===== src/rtl/ser_pkg.sv =====
// Shared types and helpers for the bit serializer.
// Optional parity stage enabled by defining SER_PARITY_EN.
package ser_pkg;

  typedef enum logic [1:0] {
    ST_IDLE = 2'd0,
    ST_DATA = 2'd1
`ifdef SER_PARITY_EN
    ,
    ST_PARITY = 2'd2
`endif
  } ser_state_e;

  function automatic logic even_parity(
    input logic [63:0] w
  );
    return ^w;
  endfunction

endpackage


===== src/rtl/bit_serializer.sv =====
// Parallel-to-serial converter with valid/ready input handshake.
// Define SER_PARITY_EN to append an even-parity bit to each word.
module bit_serializer
  import ser_pkg::*;
#(
  parameter int   WIDTH      = 5,
  parameter bit   MSB_FIRST  = 1'b0,
  parameter logic IDLE_LEVEL = 1'b0
) (
  input  logic             clk,
  input  logic             rst,
  input  logic             in_valid,
  output logic             in_ready,
  input  logic [WIDTH-1:0] in_data,
  output logic             data_out,
  output logic             frame,
  output logic             busy
);

  localparam int CW = $clog2(WIDTH);
  localparam logic [CW-1:0] LAST = CW'(WIDTH - 1);

  ser_state_e       state_q;
  logic [CW-1:0]    cnt_q;
  logic [WIDTH-1:0] sh_q;
  logic             dout_q;
  logic             frame_q;
`ifdef SER_PARITY_EN
  logic             par_q;
`endif

  logic             last_bit;
  logic             fire;
  logic             first_bit;
  logic             nxt_bit;
  logic [WIDTH-1:0] sh_d;

  // The register shifts toward the bit being sent, so
  // the next bit always sits right beside the current one.
  assign sh_d      = MSB_FIRST ? (sh_q << 1) : (sh_q >> 1);
  assign nxt_bit   = MSB_FIRST ? sh_q[WIDTH-2] : sh_q[1];
  assign first_bit = MSB_FIRST ? in_data[WIDTH-1]
                               : in_data[0];

`ifdef SER_PARITY_EN
  assign last_bit = (state_q == ST_PARITY);
`else
  assign last_bit = (state_q == ST_DATA) &&
                    (cnt_q == LAST);
`endif

  assign in_ready = !rst &&
                    ((state_q == ST_IDLE) || last_bit);
  assign fire     = in_valid && in_ready;

  always_ff @(posedge clk) begin
    if (rst) begin
      state_q <= ST_IDLE;
      cnt_q   <= '0;
      sh_q    <= '0;
      dout_q  <= IDLE_LEVEL;
      frame_q <= 1'b0;
`ifdef SER_PARITY_EN
      par_q   <= 1'b0;
`endif
    end else if (fire) begin
      state_q <= ST_DATA;
      cnt_q   <= '0;
      sh_q    <= in_data;
      dout_q  <= first_bit;
      frame_q <= 1'b1;
`ifdef SER_PARITY_EN
      par_q   <= even_parity(64'(in_data));
`endif
    end else begin
      frame_q <= 1'b0;
      unique case (state_q)
        ST_DATA: begin
          if (cnt_q == LAST) begin
            cnt_q   <= '0;
`ifdef SER_PARITY_EN
            state_q <= ST_PARITY;
            dout_q  <= par_q;
`else
            state_q <= ST_IDLE;
            dout_q  <= IDLE_LEVEL;
`endif
          end else begin
            cnt_q  <= cnt_q + 1'b1;
            sh_q   <= sh_d;
            dout_q <= nxt_bit;
          end
        end
        default: begin
          state_q <= ST_IDLE;
          dout_q  <= IDLE_LEVEL;
        end
      endcase
    end
  end

  assign data_out = dout_q;
  assign frame    = frame_q;
  assign busy     = (state_q != ST_IDLE);

endmodule


===== config.mk =====
export PLATFORM = ihp-sg13g2
export DESIGN_NAME = bit_serializer
export DESIGN_NICKNAME = d
export VERILOG_FILES = /design/src/rtl/ser_pkg.sv /design/src/rtl/bit_serializer.sv
export SDC_FILE = /design/constraint.sdc
export NUM_CORES = 1
export LEC_CHECK = 0
export BUFFER_PORTS_ARGS = -buffer_cell sg13g2_buf_2
export CORE_AREA = 35 35 98 101
export CTS_CLUSTER_DIAMETER = 60
export DETAILED_ROUTE_END_ITERATION = 8
export DIE_AREA = 0 0 133 136
export GPL_ROUTABILITY_DRIVEN = 0
export GPL_TIMING_DRIVEN = 0
export PLACE_DENSITY_LB_ADDON = 0.15
export RECOVER_POWER = 25
export SLEW_MARGIN = 10
export SYNTH_ARGS = -nofsm -noshare
export SYNTH_HDL_FRONTEND = slang
export SYNTH_SLANG_ARGS = --single-unit
export TNS_END_PERCENT = 30

===== constraint.sdc =====
create_clock -name clk -period 1.3 [get_ports clk]
set_clock_uncertainty 0.2 [all_clocks]
set_input_delay 0.26 -clock clk [delete_from_list [all_inputs] [get_ports clk]]
set_output_delay 0.26 -clock clk [all_outputs]
set_load 0.03 [all_outputs]

===== ihp-sg13g2_excerpts/config.mk =====
# From ihp-sg13g2/config.mk (excerpt)
# The design's config.mk overrides what is set with ?=.
export DONT_USE_CELLS += \
sg13g2_lgcp_1 \
sg13g2_sighold \
sg13g2_slgcp_1 \
sg13g2_dfrbp_2
export CORE_MARGIN ?= 17.5
export PLACE_DENSITY ?= 0.65
export MIN_ROUTING_LAYER    ?= Metal2
export MAX_ROUTING_LAYER    ?= Metal5

===== ihp-sg13g2_excerpts/tech.lef =====
# From ihp-sg13g2/lef/sg13g2_tech.lef (excerpt)
LAYER Metal1
  TYPE ROUTING ;
  DIRECTION HORIZONTAL ;
  PITCH 0.42 ;
  WIDTH 0.16 ;
END Metal1
LAYER Metal2
  TYPE ROUTING ;
  DIRECTION VERTICAL ;
  PITCH 0.48 ;
  WIDTH 0.20 ;
END Metal2
LAYER Metal3
  TYPE ROUTING ;
  DIRECTION HORIZONTAL ;
  PITCH 0.42 ;
  WIDTH 0.20 ;
END Metal3
LAYER Metal4
  TYPE ROUTING ;
  DIRECTION VERTICAL ;
  PITCH 0.48 ;
  WIDTH 0.20 ;
END Metal4
LAYER Metal5
  TYPE ROUTING ;
  DIRECTION HORIZONTAL ;
  PITCH 0.42 ;
  WIDTH 0.20 ;
END Metal5
# From ihp-sg13g2/lef/sg13g2_stdcell.lef (excerpt)
SITE CoreSite
  CLASS CORE ;
  SIZE 0.48 BY 3.78 ;
END CoreSite

===== ihp-sg13g2_excerpts/setRC.tcl =====
# From ihp-sg13g2/setRC.tcl (excerpt)
# kohm/um and pF/um, for estimates until the routed wires are extracted.
set_layer_rc -layer Metal2 -resistance 2.53519E-03 -capacitance 1.69121E-04
set_layer_rc -layer Metal3 -resistance 1.54329E-03 -capacitance 1.82832E-04
set_layer_rc -layer Metal4 -resistance 6.31424E-04 -capacitance 1.66454E-04
set_layer_rc -layer Metal5 -resistance 6.84051E-04 -capacitance 8.57431E-05
set_wire_rc -signal -resistance 2.07259E-03 -capacitance 1.73072E-04
set_wire_rc -clock -resistance 2.48603E-03 -capacitance 1.44812E-04

===== ihp-sg13g2_excerpts/cells.lib =====
/* An excerpt, not the whole library; the values are those that the flow read. It holds, for a
   selection of cell families, the type with the most total area after synthesis (run 1). Some cells
   of the worst setup path after synthesis (run 1) are included. Delay tables are given for some
   arcs of that path, cut to the rows and columns near its slews and loads. Where several tables fit
   an arc's edges, the slowest sets its delay; tables that set no delay on this path are left out.
   Further tables are examples, with their first few index points only. Other cells, attributes and
   tables are omitted. */
/* ihp-sg13g2/lib/sg13g2_stdcell_typ_1p20V_25C.lib */
library (sg13g2_stdcell_typ_1p20V_25C) {
  delay_model : table_lookup;
  capacitive_load_unit (1,pf);
  leakage_power_unit : "1pW";
  time_unit : "1ns";
  voltage_unit : "1V";
  nom_temperature : 25;
  nom_voltage : 1.2;
  operating_conditions (sg13g2_stdcell_typ_1p20V_25C) {
    process : 1;
    temperature : 25;
    voltage : 1.2;
  }
  power_lut_template (POWER_7x7ds1) {
    variable_1 : input_transition_time;
    variable_2 : total_output_net_capacitance;
  }
  lu_table_template (TIMING_DELAY_7x7ds1) {
    variable_1 : input_net_transition;
    variable_2 : total_output_net_capacitance;
  }
  power_lut_template (passive_POWER_7x1ds1) {
    variable_1 : input_transition_time;
  }
  cell (sg13g2_a21oi_1) {
    area : 9.072;
    cell_leakage_power : 114.477;
    pin (Y) {
      direction : "output";
      function : "!((A1*A2)+B1)";
      max_capacitance : 0.3;
    }
    pin (A1) {
      direction : "input";
      capacitance : 0.00301392;
    }
    pin (A2) {
      direction : "input";
      capacitance : 0.00304949;
    }
    pin (B1) {
      direction : "input";
      capacitance : 0.00287829;
    }
  }
  cell (sg13g2_a21oi_2) {
    area : 14.5152;
    pin (Y) {
      direction : "output";
      function : "!((A1*A2)+B1)";
      max_capacitance : 0.6;
      timing () {
        related_pin : "B1";
        timing_sense : negative_unate;
        timing_type : combinational;
        when : "(A1 * !A2)";
        cell_rise (TIMING_DELAY_7x7ds1) {
          index_1 ("0.0186, 0.0966");
          index_2 ("0.001, 0.0468, 0.078");
          values ( \
            "0.0401992, 0.177198, 0.267732", \
            "0.0660543, 0.212434, 0.303201" \
          );
        }
      }
    }
    pin (A1) {
      direction : "input";
      capacitance : 0.00581304;
    }
    pin (A2) {
      direction : "input";
      capacitance : 0.00608028;
    }
    pin (B1) {
      direction : "input";
      capacitance : 0.00564011;
    }
  }
  cell (sg13g2_dfrbpq_1) {
    area : 48.9888;
    cell_leakage_power : 510.516;
    pin (Q) {
      direction : "output";
      function : "IQ";
      max_capacitance : 0.3;
      timing () {
        related_pin : "CLK";
        timing_sense : non_unate;
        timing_type : rising_edge;
        cell_rise (TIMING_DELAY_7x7ds1) {
          index_1 ("0.0186, 0.0966");
          index_2 ("0.039, 0.0648");
          values ( \
            "0.264872, 0.336742", \
            "0.303134, 0.374646" \
          );
        }
      }
    }
    pin (CLK) {
      direction : "input";
      capacitance : 0.00276968;
      internal_power () {
        rise_power (passive_POWER_7x1ds1) {
          index_1 ("0.0186, 0.0966, 0.174");
          values ( \
            "0.0110468, 0.0106605, 0.0106869" \
          );
        }
      }
    }
    pin (D) {
      direction : "input";
      capacitance : 0.00141962;
    }
    pin (RESET_B) {
      direction : "input";
      capacitance : 0.00508666;
    }
    ff (IQ,IQN) {
      clear : "RESET_B'";
      clocked_on : "CLK";
      next_state : "D";
    }
  }
  cell (sg13g2_inv_4) {
    area : 10.8864;
    pin (Y) {
      direction : "output";
      function : "!(A)";
      max_capacitance : 1.2;
      timing () {
        related_pin : "A";
        timing_sense : negative_unate;
        timing_type : combinational;
        cell_fall (TIMING_DELAY_7x7ds1) {
          index_1 ("0.174, 0.3294");
          index_2 ("0.001, 0.0936, 0.156");
          values ( \
            "0.0399339, 0.151627, 0.196367", \
            "0.0498548, 0.202455, 0.260076" \
          );
        }
      }
    }
    pin (A) {
      direction : "input";
      capacitance : 0.0112211;
    }
  }
  cell (sg13g2_mux2_1) {
    area : 18.144;
    cell_leakage_power : 246.339;
    pin (X) {
      direction : "output";
      function : "(!S*A0)+(S*A1)";
      max_capacitance : 0.3;
      internal_power () {
        related_pin : "S";
        rise_power (POWER_7x7ds1) {
          index_1 ("0.0186, 0.0966, 0.174");
          index_2 ("0.001, 0.0234");
          values ( \
            "0.00907677, 0.00945737", \
            "0.00898543, 0.00934673", \
            "0.00895423, 0.00924473" \
          );
        }
      }
    }
    pin (A0) {
      direction : "input";
      capacitance : 0.00278055;
    }
    pin (A1) {
      direction : "input";
      capacitance : 0.00288461;
    }
    pin (S) {
      direction : "input";
      capacitance : 0.00505031;
    }
  }
  cell (sg13g2_nor2_1) {
    area : 7.2576;
    pin (Y) {
      direction : "output";
      function : "!(A+B)";
      max_capacitance : 0.3;
      timing () {
        related_pin : "B";
        timing_sense : negative_unate;
        timing_type : combinational;
        cell_fall (TIMING_DELAY_7x7ds1) {
          index_1 ("0.0966, 0.174");
          index_2 ("0.0234, 0.039, 0.0648");
          values ( \
            "0.119781, 0.157191, 0.215366", \
            "0.154157, 0.198188, 0.261703" \
          );
        }
      }
    }
    pin (A) {
      direction : "input";
      capacitance : 0.00304068;
    }
    pin (B) {
      direction : "input";
      capacitance : 0.00291906;
    }
  }
}

# Word level (Yosys, flattened, before mapping)
# Index checks and enable logic that the tools add are counted.
# W data, S select, Z words.
# totals
reg_bits	11
elab_cells	29
# classes
eq_ne	3
addsub	1
n_mux	11
reduce_logical	9
# op_table
op	n
$mux W5	3
$mux W1	7
$add A3 B1 Y3 const B	1
$eq A3 B3 Y1 const B	1
$logic_and A1 B1 Y1	3
$mux W3	1
$ne A3 B2 Y1 const B	1
$logic_not A2 Y1	1
$ne A2 B2 Y1 const B	1
$reduce_and A2 Y1	1
$reduce_bool A2 Y1	1
$reduce_or A2 Y1	1
$logic_not A1 Y1	1
$logic_or A1 B1 Y1	1

# Depth between registers and ports, before layout
# Gate-level depths: netlist (run 1).
# depth
depth_word	7
depth_mapped	3
mapped_depth_nobuf	3

# Least setup slack after synthesis (run 1)
# No wires, ideal clock.
# synth_path
kind	register to output
startpoint	register state_q[0]
endpoint	output port in_ready
path_stages_with_launch	4
t_arrival_ns	0.657
slack_ns	0.183
n_path_buf	0
cell_sequence	dfrbpq_1 inv_4 a21oi_2 nor2_1
# synth_between
elab_chain_len	3
word_cells_on_any_way	4
# synth_lines
element	line	rtl
start, declared	bit_serializer.sv:23	ser_state_e state_q;
start signal, assigned	bit_serializer.sv:58	state_q <= ST_IDLE;
start signal, assigned	bit_serializer.sv:67	state_q <= ST_DATA;
start signal, assigned	bit_serializer.sv:85	state_q <= ST_IDLE;
$logic_not A2 Y1 or $logic_and A1 B1 Y1 (tied branches)	bit_serializer.sv:53, bit_serializer.sv:48	
$logic_or A1 B1 Y1 *	bit_serializer.sv:53	((state_q == ST_IDLE) || last_bit);
$logic_and A1 B1 Y1 *	bit_serializer.sv:52	assign in_ready = !rst &&
end, declared	bit_serializer.sv:13	output logic in_ready,
# Mark *: on every way between the ends. The rest lies on a longest branch, timed or not.

# Final worst setup path (run 1)
# layout_path
startpoint	input port rst
endpoint	output port in_ready
# layout_between
elab_chain_len	2
# layout_lines
element	line	rtl
start, declared	bit_serializer.sv:11	input logic rst,
$logic_not A1 Y1	bit_serializer.sv:52	
$logic_and A1 B1 Y1	bit_serializer.sv:52	
# Every way passes these cells.

# Cells and area after synthesis (run 1), for the excerpt's cell types
# synth_cells_by_type
cell_type	n	area_um2
dfrbpq_1	10	489.9
mux2_1	4	72.6
a21oi_1	7	63.5
a21oi_2	1	14.5
inv_4	1	10.9
nor2_1	1	7.3
other types (16)	31	283.0
all cells	55	941.7

# Cell delays on the worst setup path before layout (run 1)
# No wires, ideal clock.
# synth_path_start
kind	register to output
launch_clk_at_ns	0.0000
# synth_path_arcs
cell_type	arc	edges	in_slew_ns	load_pF	arc_delay_ns	t_out_ns
dfrbpq_1	CLK->Q	rise->rise	0.0000	0.0559	0.3029	0.3029
inv_4	A->Y	rise->fall	0.2333	0.0114	0.0580	0.3609
a21oi_2	B1->Y	fall->rise	0.0447	0.0294	0.1357	0.4966
nor2_1	B->Y	rise->fall	0.1477	0.0300	0.1602	0.6567
# synth_path_end
t_arrival_ns	0.6567
t_required_ns	0.8400
slack_ns	0.1833

==> results by stage, run 1 <==
Run status:
- The run finished with clean final reports.

Setup path:
- The data required time at the worst endpoint is 0.84 ns.
- The flop-to-flop setup slack is 0.22 ns.
- The critical path is of the in2out type.
- In this run the critical register-to-register path is launched from state_q[0].
- The reg-to-reg endpoint is sh_q[3].
- The worst setup path is captured at a primary output.
- STA classifies the critical path startpoint as an input port.
- For the worst flop-to-flop path, the logic depth is 4.
- Along the worst path, the maximum fanout reaches 8.
- The arrival time at the worst endpoint is 0.75 ns.

Power and ir drop:
- In this run, flip-flops and latches consume 70.8% of the power.
- The internal power of the cells totals 516.7 µW.
- Across the VDD grid, the largest voltage drop is 0.002366 V.
- Per report_power, the combinational group accounts for 11.3% of the total.
- The analysis attributes to net switching a power of 113.8 µW.
- The leakage power summed over all cells is 165.5 nW.
- Net switching is 18.05% of the power.
- The clock network fraction of design power is 17.9%.
- In this run the power density over the cells is 544.8 nW/µm².
- The total power of the final layout is 630.7 µW.

Floorplan:
- Measured along the y axis, the die boundary spans 136 µm.
- The x dimension of the die is 133 µm.
- The die footprint is 18090 µm².
- The site row count is 16.
- The flow inserted 0 tap cells.
- The initial core utilization is 24.76%.
- The I/O pin total is 12.
- The area of the core is 3803 µm².

Synthesis:
- By area the synthesized netlist is led by dfrbpq_1 (52%), mux2_1 (7.7%), a21oi_1 (6.7%).
- The xor/xnor cell area share of the yosys netlist is 1.541%.
- The post-synthesis simple-gate area fraction is 23.89%.
- The number of distinct library cell variants in the gate-level netlist after synthesis is 22.
- Yosys instantiated no cell more often than dfrbpq_1.
- The area of the mapped netlist is 941.7 µm².
- Summed over all instances, the cell type with the most area after synthesis is dfrbpq_1.
- The compound-gate portion of the synthesized area is 10.79%.
- The number of instances in the synthesized netlist is 55.
- A synthesized cell averages 17.12 µm².
- By area, the combinational part of the netlist is dominated by simple AND/OR/NAND/NOR gates.
- The commonest register cell after synthesis is dfrbpq_1.
- The synthesis warning total is 1.
- Ranked by instance count, the synthesized netlist is headed by dfrbpq_1 (10), a21oi_1 (7), nand2_1 (5), nand2b_1 (5).
- The share of synthesized area in the top cell type comes to 52.02%.
- The proportion of synthesized area in mux cells is 7.707%.
- The share of the Yosys chip area taken by registers is 52.02%.
- In this run, synthesis produced a sequential element count of 10.

STA:
- For the pin with the worst max-slew slack, the measured transition is 0.1558 ns.
- The post-layout minimum cycle time is 1.209 ns.
- Setup violations remaining at the end of the flow were counted as 0.
- Setup repair after global routing left no endpoint under its margin.
- The max-fanout violation count is 0.
- The max-slew violation count is 0.
- The number of hold violations in the final report is 0.
- The final critical-path share of the clock period is 92.97%.
- In this run the tightest slew margin relative to its limit is 93.79%.
- Based on the critical path, the design can be clocked at up to 827.4 MHz.

Detailed routing:
- The routed design has 1825 µm of wire.
- The count of routing violations after the opening detailed-route iteration is 8.
- The routed length per placed instance is 22.81 µm.
- The remaining routing DRC violations is 0.
- The detail route stage leaves a number of antenna-violating nets equal to 0.
- The first-pass detailed-route iteration total is 4.
- The final route contains 407 vias.
- The detailed-route vias per instance is 5.088.

Global route:
- The via count of the first global-routing pass came to 466.
- The initial antenna violation count came to 0.
- Entering global routing, the biggest net connects 9 pins.
- The total global routing overflow is 0.
- The wire length of the first global-routing pass is 2800 µm.
- Global routing used 1.528% of the available tracks.

Min path:
- The classification of the worst-slack hold path is reg2reg.
- The instance count along the most critical hold path is 2.
- The worst hold path begins at sh_q[4].
- The path with the worst hold slack has its endpoint at sh_q[4].

Clock network:
- The clock tree from TritonCTS is built.
- The clock drives 10 sinks.
- Clock tree synthesis inserted a total of 3 buffers.
- The clock latency at the later pin of the worst-skew pair is 0.16 ns.
- The H-tree depth reported by CTS is 1.
- The clock transition at the register clock pins on the worst setup and hold paths after CTS is 0.06 ns.
- In this run the clock root is driven by a buf_2.
- The clock passes through at most 2 buffers.

Run:
- The number of max-cap violations is 0.

Layout:
- The sequential cell area in the final layout is 491.7 µm².
- Counting the fill cells in the layout gives 274.
- The area growth from synthesis to layout is 22.93%.
- The area of the multi-input gates is 413.7 µm².
- The non-filler instance count after layout is 80.
- Of the cells placed in the final design, the portion with a size suffix greater than 1 is 25.00%.
- The number of antenna diodes in the final layout is 0.
- The final layout net count is 90.

Placed design:
- The sum of net half-perimeters after detailed placement is 1410 µm.
- Input and output buffers added on the ports amount to 11.
- In this run, placement finished with an instance count of 76.
kinds of logic after synthesis:
logic type / Yosys count
buffers and inverters: 4
DFF: 10
and+or+nand+nor: 25
muxes: 4
xor gates and xnor gates: 1
AOI/OAI and AO/OA: 10
other: 1
state kept, by name (all words and copies together) (netlist names):
register	cells
frame	1
data_out	1
sh_q	4
cnt_q	3
state_q	1
worst max-delay path by stage:
| stage | slack, ns | cells after the start | startpoint | endpoint |
|---|---|---|---|---|
| 6_report | 0.09 | 5 | rst | in_ready |
| 5_1_grt | 0.01 | 4 | cnt_q[1] | in_ready |
| 4_1_cts | 0.03 | 5 | rst | in_ready |
| 3_5_place_dp | -0.01 | 5 | rst | in_ready |
| 3_3_place_gp | 0.08 | 4 | rst | in_ready |
| 2_1_floorplan | 0.18 | 3 | state_q[0] | in_ready |
per-layer routing:
layer / up-vias / wire, µm / global-route usage, %
Metal5: - / 0 / 0
Metal4: 0 / 5 / 0
Metal2: 167 / 1016 / 3.930
Metal3: 4 / 803 / 2.365
Metal1: 236 / - / -
power by group through the flow:
stage	Sequential [mW]	Clock, mW	Combinational, mW
2_1_floorplan	0.456	0	0.0423
3_3_place_gp	0.453	0	0.0695
3_5_place_dp	0.453	0	0.0709
4_1_cts	0.445	0.120	0.0727
5_1_grt	0.447	0.131	0.0800
6_report	0.447	0.113	0.0715
layout make-up:
cell class                      count  share of cell area, %
Multi-Input combinational cell     40                  35.74
Sequential cell                    10                  42.48
Tie cell                           10                  6.270
Timing Repair Buffer               13                  10.50
Inverter                            3                  2.038
Clock buffer                        3                  2.351
Buffer                              1                 0.6270
layout by cell type (no fill, tap or decap):
master / n
nor2_2: 1
buf_1: 2
nor4_1: 1
dfrbpq_1: 9
buf_4: 1
nand2_1: 5
inv_4: 1
nand2b_1: 5
inv_1: 1
a21oi_2: 1
mux2_1: 4
nand3_1: 1
nor2b_1: 4
and4_1: 1
inv_2: 1
dfrbpq_2: 1
a221oi_1: 1
xor2_1: 1
nor2_1: 1
nor3_1: 4
buf_2: 14
and2_1: 2
o21ai_1: 1
a21oi_1: 7
tiehi: 10
stage by stage:
stage               setup TNS (ns)  setup slack, ns  area [µm²]  util, %  hold WS [ns]
global placement                 0          0.08031        1107    29.10       0.09372
CTS                              0          0.03297        1150    30.25        0.1192
floorplan                        0           0.1833        1007        -       0.08391
finish                           0          0.09137        1158    30.44        0.1152
detailed placement        -0.01395         -0.01395        1114    29.29        0.1032
global route                     0         0.009969        1158    30.44        0.1154
repair_timing:
item	in CTS	in global routing
cloned	0	0
setup buffers	1	0
setup endpoints to repair	1	1
pin swaps	1	0
hold buffers	0	0
resized for setup	1	2
worst max-delay path: stages:
cell and delay [ns]:
buf_2 0.08, buf_1 0.10, buf_4 0.10, nor2_1 0.07, buf_2 0.13
(Power assumes the default switching activity.)
==> run 2: changes to the inputs <==
--- a/config.mk
+++ b/config.mk
@@ -5,7 +5,8 @@
 export SDC_FILE = /design/constraint.sdc
 export NUM_CORES = 1
 export LEC_CHECK = 0
-export BUFFER_PORTS_ARGS = -buffer_cell sg13g2_buf_2
+export BUFFER_PORTS_ARGS = -buffer_cell sg13g2_buf_4
+export CAP_MARGIN = 20
 export CORE_AREA = 35 35 98 101
 export CTS_CLUSTER_DIAMETER = 60
 export DETAILED_ROUTE_END_ITERATION = 8
==> run 2 against run 1 <==
Compared with the run above: final cell count unchanged; utilization increased by 1.4 points; highest routed layer unchanged; total power is 1.5% higher; sequential power hardly changed; critical endpoint unchanged; wire length down 3.4%; worst setup slack worse by 0.0081 ns; via count fell by 2.9%.
==> results by stage, run 2 (same netlist as run 1, synthesis figures left out) <==
Global route:
- The first global-routing pass estimated 2714 µm of wire.
- The total global routing overflow is 0.
- The initial antenna violation count is 0.
- The via count of the first global-routing pass came to 421.
- The Metal2 track demand over resource in global routing is 4.006%.
- Entering global routing, the biggest net connects 9 pins.
- The global routing usage on Metal3 is 2.111%.
- In the global route stage, Metal4 resource usage came out at 0%.
- The all-layer global routing usage is 1.472%.
- In this run the most used layer during global routing was Metal2.

Floorplan:
- The height of the die is 136 µm.
- The site row count is 16.
- The die footprint is 18090 µm².
- During I/O placement, the number of pins put on the boundary was 12.
- The floorplan step defined a core boundary enclosing 3803 µm².
- The tap cell count is 0.
- The initial core utilization is 24.76%.
- The x dimension of the die is 133 µm.

STA:
- Based on the critical path, the design can be clocked at up to 821.8 MHz.
- The number of hold violations in the final report is 0.
- The final critical-path share of the clock period is 93.60%.
- The final critical-path setup slack is 0.08322 ns.
- The max-slew violation count was 0.
- The setup TNS is 0 ns.
- Setup repair after global routing left no endpoint under its margin.
- The max-fanout violation count is 0.
- The worst slew slack as a fraction of its limit is 93.39%.
- Setup violations remaining at the end of the flow were counted as 0.
- The measured slew at the worst slew-check pin is 0.1658 ns.
- The post-layout minimum cycle time is 1.217 ns.

Detailed routing:
- For this run, the detailed router's first-pass iteration total came to 3.
- The count of nets left with antenna violations once routing finished came out at 0.
- The routed length per placed instance is 22.04 µm.
- The total vias in the final route is 395.
- The count of routing violations after the opening detailed-route iteration is 13.
- The remaining routing DRC violations is 0.
- For this block, the routed nets add up to 1763 µm of wire.
- The detailed-route vias per instance is 4.938.

Clock network:
- The largest buffer count on any clock path is 2.
- The tree is rooted in a buf_2.
- For the worst-skew pair, the clock arrives at the later sink with an insertion delay of 0.16 ns.
- After clock tree synthesis, the clock-pin slew on the worst setup and hold paths is 0.06 ns.
- The H-tree depth reported by CTS is 1.
- The clock net sink count is 10.
- The number of buffers inserted during clock tree synthesis is 3.
- TritonCTS built the clock tree.

Layout:
- Counting flops per register, the top entry is sh_q.
- The repair_antennas step left the layout with diodes totalling 0.
- Leaving out fill and tap cells, the most frequent cells in the layout are buf_4 (11), tiehi (10), dfrbpq_1 (9).
- After filler insertion, the fill cell instance count of the layout stands at 261.
- The register with the most flip-flops in the layout has 4 of them.
- From synthesis to final layout, the design area changed by 28.71%.
- The largest registers in the layout are sh_q: 4 flops, cnt_q: 3 flops.
- The share of post-route cells with drive strength above 1 is 25.00%.
- After the last flow step, the layout net total stands at 90.
- Leaving out fill and tap cells, the most frequent cell in the layout is buf_4.

Setup path:
- The worst setup path is captured at a primary output.
- The setup path with the least slack is of type in2out.
- The kind of launch point of the worst setup path is an input port.
- The most critical setup path has its startpoint at rst.
- The arrival time at the worst endpoint is 0.76 ns.
- The worst setup path endpoint is in_ready.
- The top fanout value on the critical path is 8.
- The flop-to-flop setup slack is 0.21 ns.
- The data required time at the worst endpoint is 0.84 ns.
- The depth of the worst register-to-register path is 4.
- The start of the worst register-to-register path is state_q[0].
- The worst register-to-register path ends at sh_q[3].

Placed design:
- The sum of net half-perimeters after detailed placement is 1414 µm.
- Timing analysis after detailed placement gives a worst setup slack of 0.01592 ns.
- The count of input and output buffers is 11.

Run:
- Max-cap violations in this run came to 0.

Min path:
- The instance count along the most critical hold path is 2.
- The classification of the worst-slack hold path is reg2reg.

Power and ir drop:
- The leakage power summed over all cells is 165.5 nW.
- The cell area power density is 528.0 nW/µm².
- The worst IR drop on VDD is 0.002017 V.

Run status:
- The run finished with clean final reports.
run 2: layout make-up:
type | instances | area, µm² | area share [%]
Buffer | 1 | 7.258 | 0.5988
Tie cell | 10 | 72.58 | 5.988
Sequential cell | 10 | 491.7 | 40.57
Multi-Input combinational cell | 40 | 413.7 | 34.13
Inverter | 3 | 23.59 | 1.946
Clock buffer | 3 | 27.22 | 2.246
Timing Repair Buffer | 13 | 176.0 | 14.52
run 2: power breakdown:
part / switching (mW) / total (mW) / internal (mW)
clock network: 0.0688 / 0.115 / 0.0461
logic: 0.0364 / 0.0786 / 0.0422
registers: 0.0110 / 0.446 / 0.435
total: 0.116 / 0.640 / 0.524
run 2: through the flow:
stage	total power, mW	utilization, %	instance area [µm²]	hold slack, ns	cells
4_1_cts	0.6474	31.77	1208	0.1147	80
3_3_place_gp	0.5305	30.68	1167	0.09419	75
5_1_grt	0.6650	31.87	1212	0.1121	80
6_report	0.6400	31.87	1212	0.1147	80
2_1_floorplan	0.4978	-	1007	0.08391	64
3_5_place_dp	0.5315	30.87	1174	0.1032	76
run 2: worst min-delay path by stage:
| stage | start | to | slack, ns |
|---|---|---|---|
| after floorplan | sh_q[4] | sh_q[4] | 0.08 |
| after CTS | in_data[4] | sh_q[4] | 0.11 |
| after global routing | in_data[4] | sh_q[4] | 0.11 |
| after global placement | sh_q[4] | sh_q[4] | 0.09 |
| after detailed placement | sh_q[4] | sh_q[4] | 0.10 |
| final | sh_q[4] | sh_q[4] | 0.11 |
run 2: what timing repair did:
| action | in CTS | in global routing |
|---|---|---|
| setup buffers | 1 | 0 |
| hold endpoints to repair | 0 | 0 |
| hold buffers | 0 | 0 |
| setup endpoints to repair | 1 | 1 |
| gates resized for setup | 0 | 2 |
| pin swaps | 1 | 0 |
run 2: worst max-delay path: stages:
cell	delay, ns
buf_4	0.07
buf_1	0.09
buf_2	0.12
nor2_1	0.09
buf_4	0.13
run 2: layer usage:
layer	vias to the layer above	wire, µm
Metal5	-	0
Metal4	0	13
Metal3	2	711
Metal2	158	1038
Metal1	235	-
==> run 3: changes to the inputs <==
==> constraint.sdc (replaced) <==
create_clock -name clk -period 1.21 [get_ports clk]
set_clock_uncertainty 0.2 [all_clocks]
set_input_delay 0.242 -clock clk [delete_from_list [all_inputs] [get_ports clk]]
set_output_delay 0.242 -clock clk [all_outputs]
set_load 0.03 [all_outputs]
==> run 3 against run 2 <==
Compared with the run above: global-route usage unchanged; combinational power up 16%; wire length up 4.1%; first-iteration DRC count up 7.7%; largest cell class unchanged; critical path depth down 1; via count up 5.8%; final cell count up 6.3%; worst hold slack worse by 0.014 ns; sequential share of layout area down 1.3 points.
==> results by stage, run 3 (same netlist as run 1, synthesis figures left out) <==
Clock network:
- The clock tree from TritonCTS is built.
- The largest buffer count on any clock path is 2.
- The number of buffers inserted during clock tree synthesis is 3.
- For this design, the CTS-stage hold fixing added 0 buffers.
- The clock net sink count is 10.
- The clock tree root buffer cell is buf_2.
- CTS built an H-tree with a depth of 1.
- The later pin in the worst-skew pair is clocked with a latency of 0.16 ns.
- After clock tree synthesis, the clock-pin slew on the worst setup and hold paths is 0.06 ns.

Global route:
- The pin count of the biggest net entering global routing is 9.
- The first global-routing pass estimated 2721 µm of wire.
- The via count of the first global-routing pass is 420.
- In the global route stage, overall resource usage came out at 1.472%.
- The initial antenna violation count is 0.
- The total overflow left after global routing is 0.

Detailed routing:
- The count of routing violations after the opening detailed-route iteration is 14.
- The total vias in the final route is 418.
- Dividing the detail-routed wire length by the instance count gives 21.60 µm.
- The first-pass detailed-route iteration total is 2.
- The detailed-route vias per instance is 4.918.
- The number of nets still failing antenna checks after routing is 0.
- The total routed wirelength is 1836 µm.
- For this run, design rule violations remaining after detail routing come to 0.

Setup path:
- The start of the worst register-to-register path is state_q[0].
- For the worst flop-to-flop path, the logic depth is 4.
- Walking the worst path, the cells encountered are nor2_2 -> a21oi_2 -> nor2_2 -> buf_4.
- In this run the worst path has a maximum fanout of 5.
- The kind of cell adding the most delay to the critical path is flip-flops.
- The kind of launch point of the worst setup path is a flop.
- Together, buffers and inverters on the worst path number 1.
- The flop-to-flop setup slack is 0.17 ns.
- The endpoint identified for the worst register-to-register timing path is sh_q[3].
- The arrival time at the worst endpoint is 0.69 ns.
- The slowest stage cell on the critical path is dfrbpq_2.
- STA classifies the critical path endpoint as a primary output.
- The maximum single-stage delay on the critical path is 0.22 ns.
- The critical path is of the reg2out type.
- Data on the critical path is required at its endpoint by 0.77 ns.
- The cell repeated most along the worst path is nor2_2.

Layout:
- The final layout net count is 95.
- Of the cells placed in the final design, the portion with a size suffix greater than 1 is 27.06%.
- In the final layout, the registers with the most flip-flops are sh_q: 4 flops, cnt_q: 3 flops.
- The total inserted antenna cells is 0.
- The most common cell after layout, fill and taps aside is buf_4.
- The register with the most flip-flops in the layout has 4 of them.
- In the layout the commonest cells are buf_4 (12), tiehi (10), a21oi_1 (7), buf_1 (7), dfrbpq_1 (7).
- The end-of-flow core utilization is 33.16%.
- Compared with the post-synthesis result, the final layout area differs by 33.91%.
- The largest register by flop count is sh_q.

Min path:
- For hold timing, the worst endpoint is sh_q[4].
- In this run the worst hold path is classified as in2reg.
- The worst hold path passes through 4 cells.
- The startpoint of the lowest-slack hold path is in_data[4].

Floorplan:
- The height of the die is 136 µm.
- For this configuration, the core starts out at a cell density of 24.76%.
- The I/O pin total is 12.
- After floorplanning, the core was divided into 16 placement rows.
- Across the placement rows, the number of tap cells is 0.
- The die footprint is 18090 µm².
- The die is 133 µm wide.
- The area of the core is 3803 µm².

STA:
- The final number of setup-violating endpoints is 0.
- The highest clock rate is 884.1 MHz.
- The worst path uses 93.48% of the clock period.
- The worst slew slack as a fraction of its limit is 93.80%.
- The routed design could run at a clock period as short as 1.131 ns.
- The measured slew at the worst slew-check pin is 0.1555 ns.
- The max-slew violation count is 0.
- The number of hold violations in the final report is 0.
- The max-fanout violation count is 0.
- Hold timing on the final database bottoms out at a slack of 0.1004 ns.
- Setup repair after global routing left no endpoint under its margin.

Run status:
- The run finished with clean final reports.

Power and ir drop:
- Dividing total power by cell area gives a power density of 551.7 nW/µm².
- VDD sags by at most 0.001571 V.
- The leakage power summed over all cells is 163.3 nW.

Placed design:
- In this run the tool buffered the top-level ports with 11 buffer cells.
- The sum of net half-perimeters after detailed placement is 1414 µm.

Run:
- The tool flagged a number of max-cap violations equal to 0.
==> run 3: changes by cell type in the layout (fill, tap and decap cells not counted) <==
cell      before  now
buf_1          2    7
buf_2          4    3
buf_4         11   12
dfrbpq_1       9    7
dfrbpq_2       1    3
nor2_1         1    0
nor2_2         1    2
==> run 3: how the worst max path moves through the flow <==
stage                     startpoint       end  cells after the start
after floorplan           state_q[0]  in_ready                      3
after global placement           rst  in_ready                      4
after detailed placement         rst  in_ready                      5
after CTS                        rst  in_ready                      5
after global routing        cnt_q[1]  in_ready                      4
final                       cnt_q[1]  in_ready                      4
==> run 3: repair_timing <==
item	CTS	global route
setup buffers	1	5
endpoints found under the setup margin	1	1
pin swaps	1	0
resized for setup	3	3
==> run 3: area by class of cell <==
class	count	area, µm²
sequential	10	495.3
buffer	1	7.258
inverter	3	23.59
timing repair buffer	18	217.7
tie	10	72.58
multi-input combinational	40	417.3
fill	260	2542
clock buffer	3	27.22
==> run 3: power by group <==
part           internal (mW)  total (mW)  switching [mW]
clock network         0.0496       0.125          0.0750
logic                 0.0491      0.0911          0.0420
registers              0.469       0.480          0.0109
total                  0.568       0.696           0.128
==> run 3: per-stage QoR <==
step	TNS [ns]	cells	total power, mW	cell area [µm²]	setup WS [ns]
final	0	85	0.6957	1261	0.07894
after global routing	0	85	0.7219	1261	0.01631
after CTS	0	80	0.6972	1214	0.003034
after detailed placement	-0.03808	76	0.5711	1174	-0.03808
after global placement	0	75	0.5700	1167	0.04258
after floorplan	0	64	0.5349	1007	0.1113
==> run 3: worst reg2reg max path: cells and delay by family (launching register included) <==
| kind | cells | stage delay (ns) |
|---|---|---|
| AO/OA/AOI/OAI | 1 | 0.08 |
| buffers and inverters | 2 | 0.22 |
| multiplexers | 1 | 0.19 |
| flip-flops | 1 | 0.25 |
==> run 3: layer usage <==
metal	part of all wire (%)	wire length, µm	GRT usage, %	up-vias
Metal1	-	-	-	246
Metal2	60	1105	4.006	170
Metal3	39	724	2.111	2
Metal4	0.33	6	0	0
Metal5	0	0	0	-
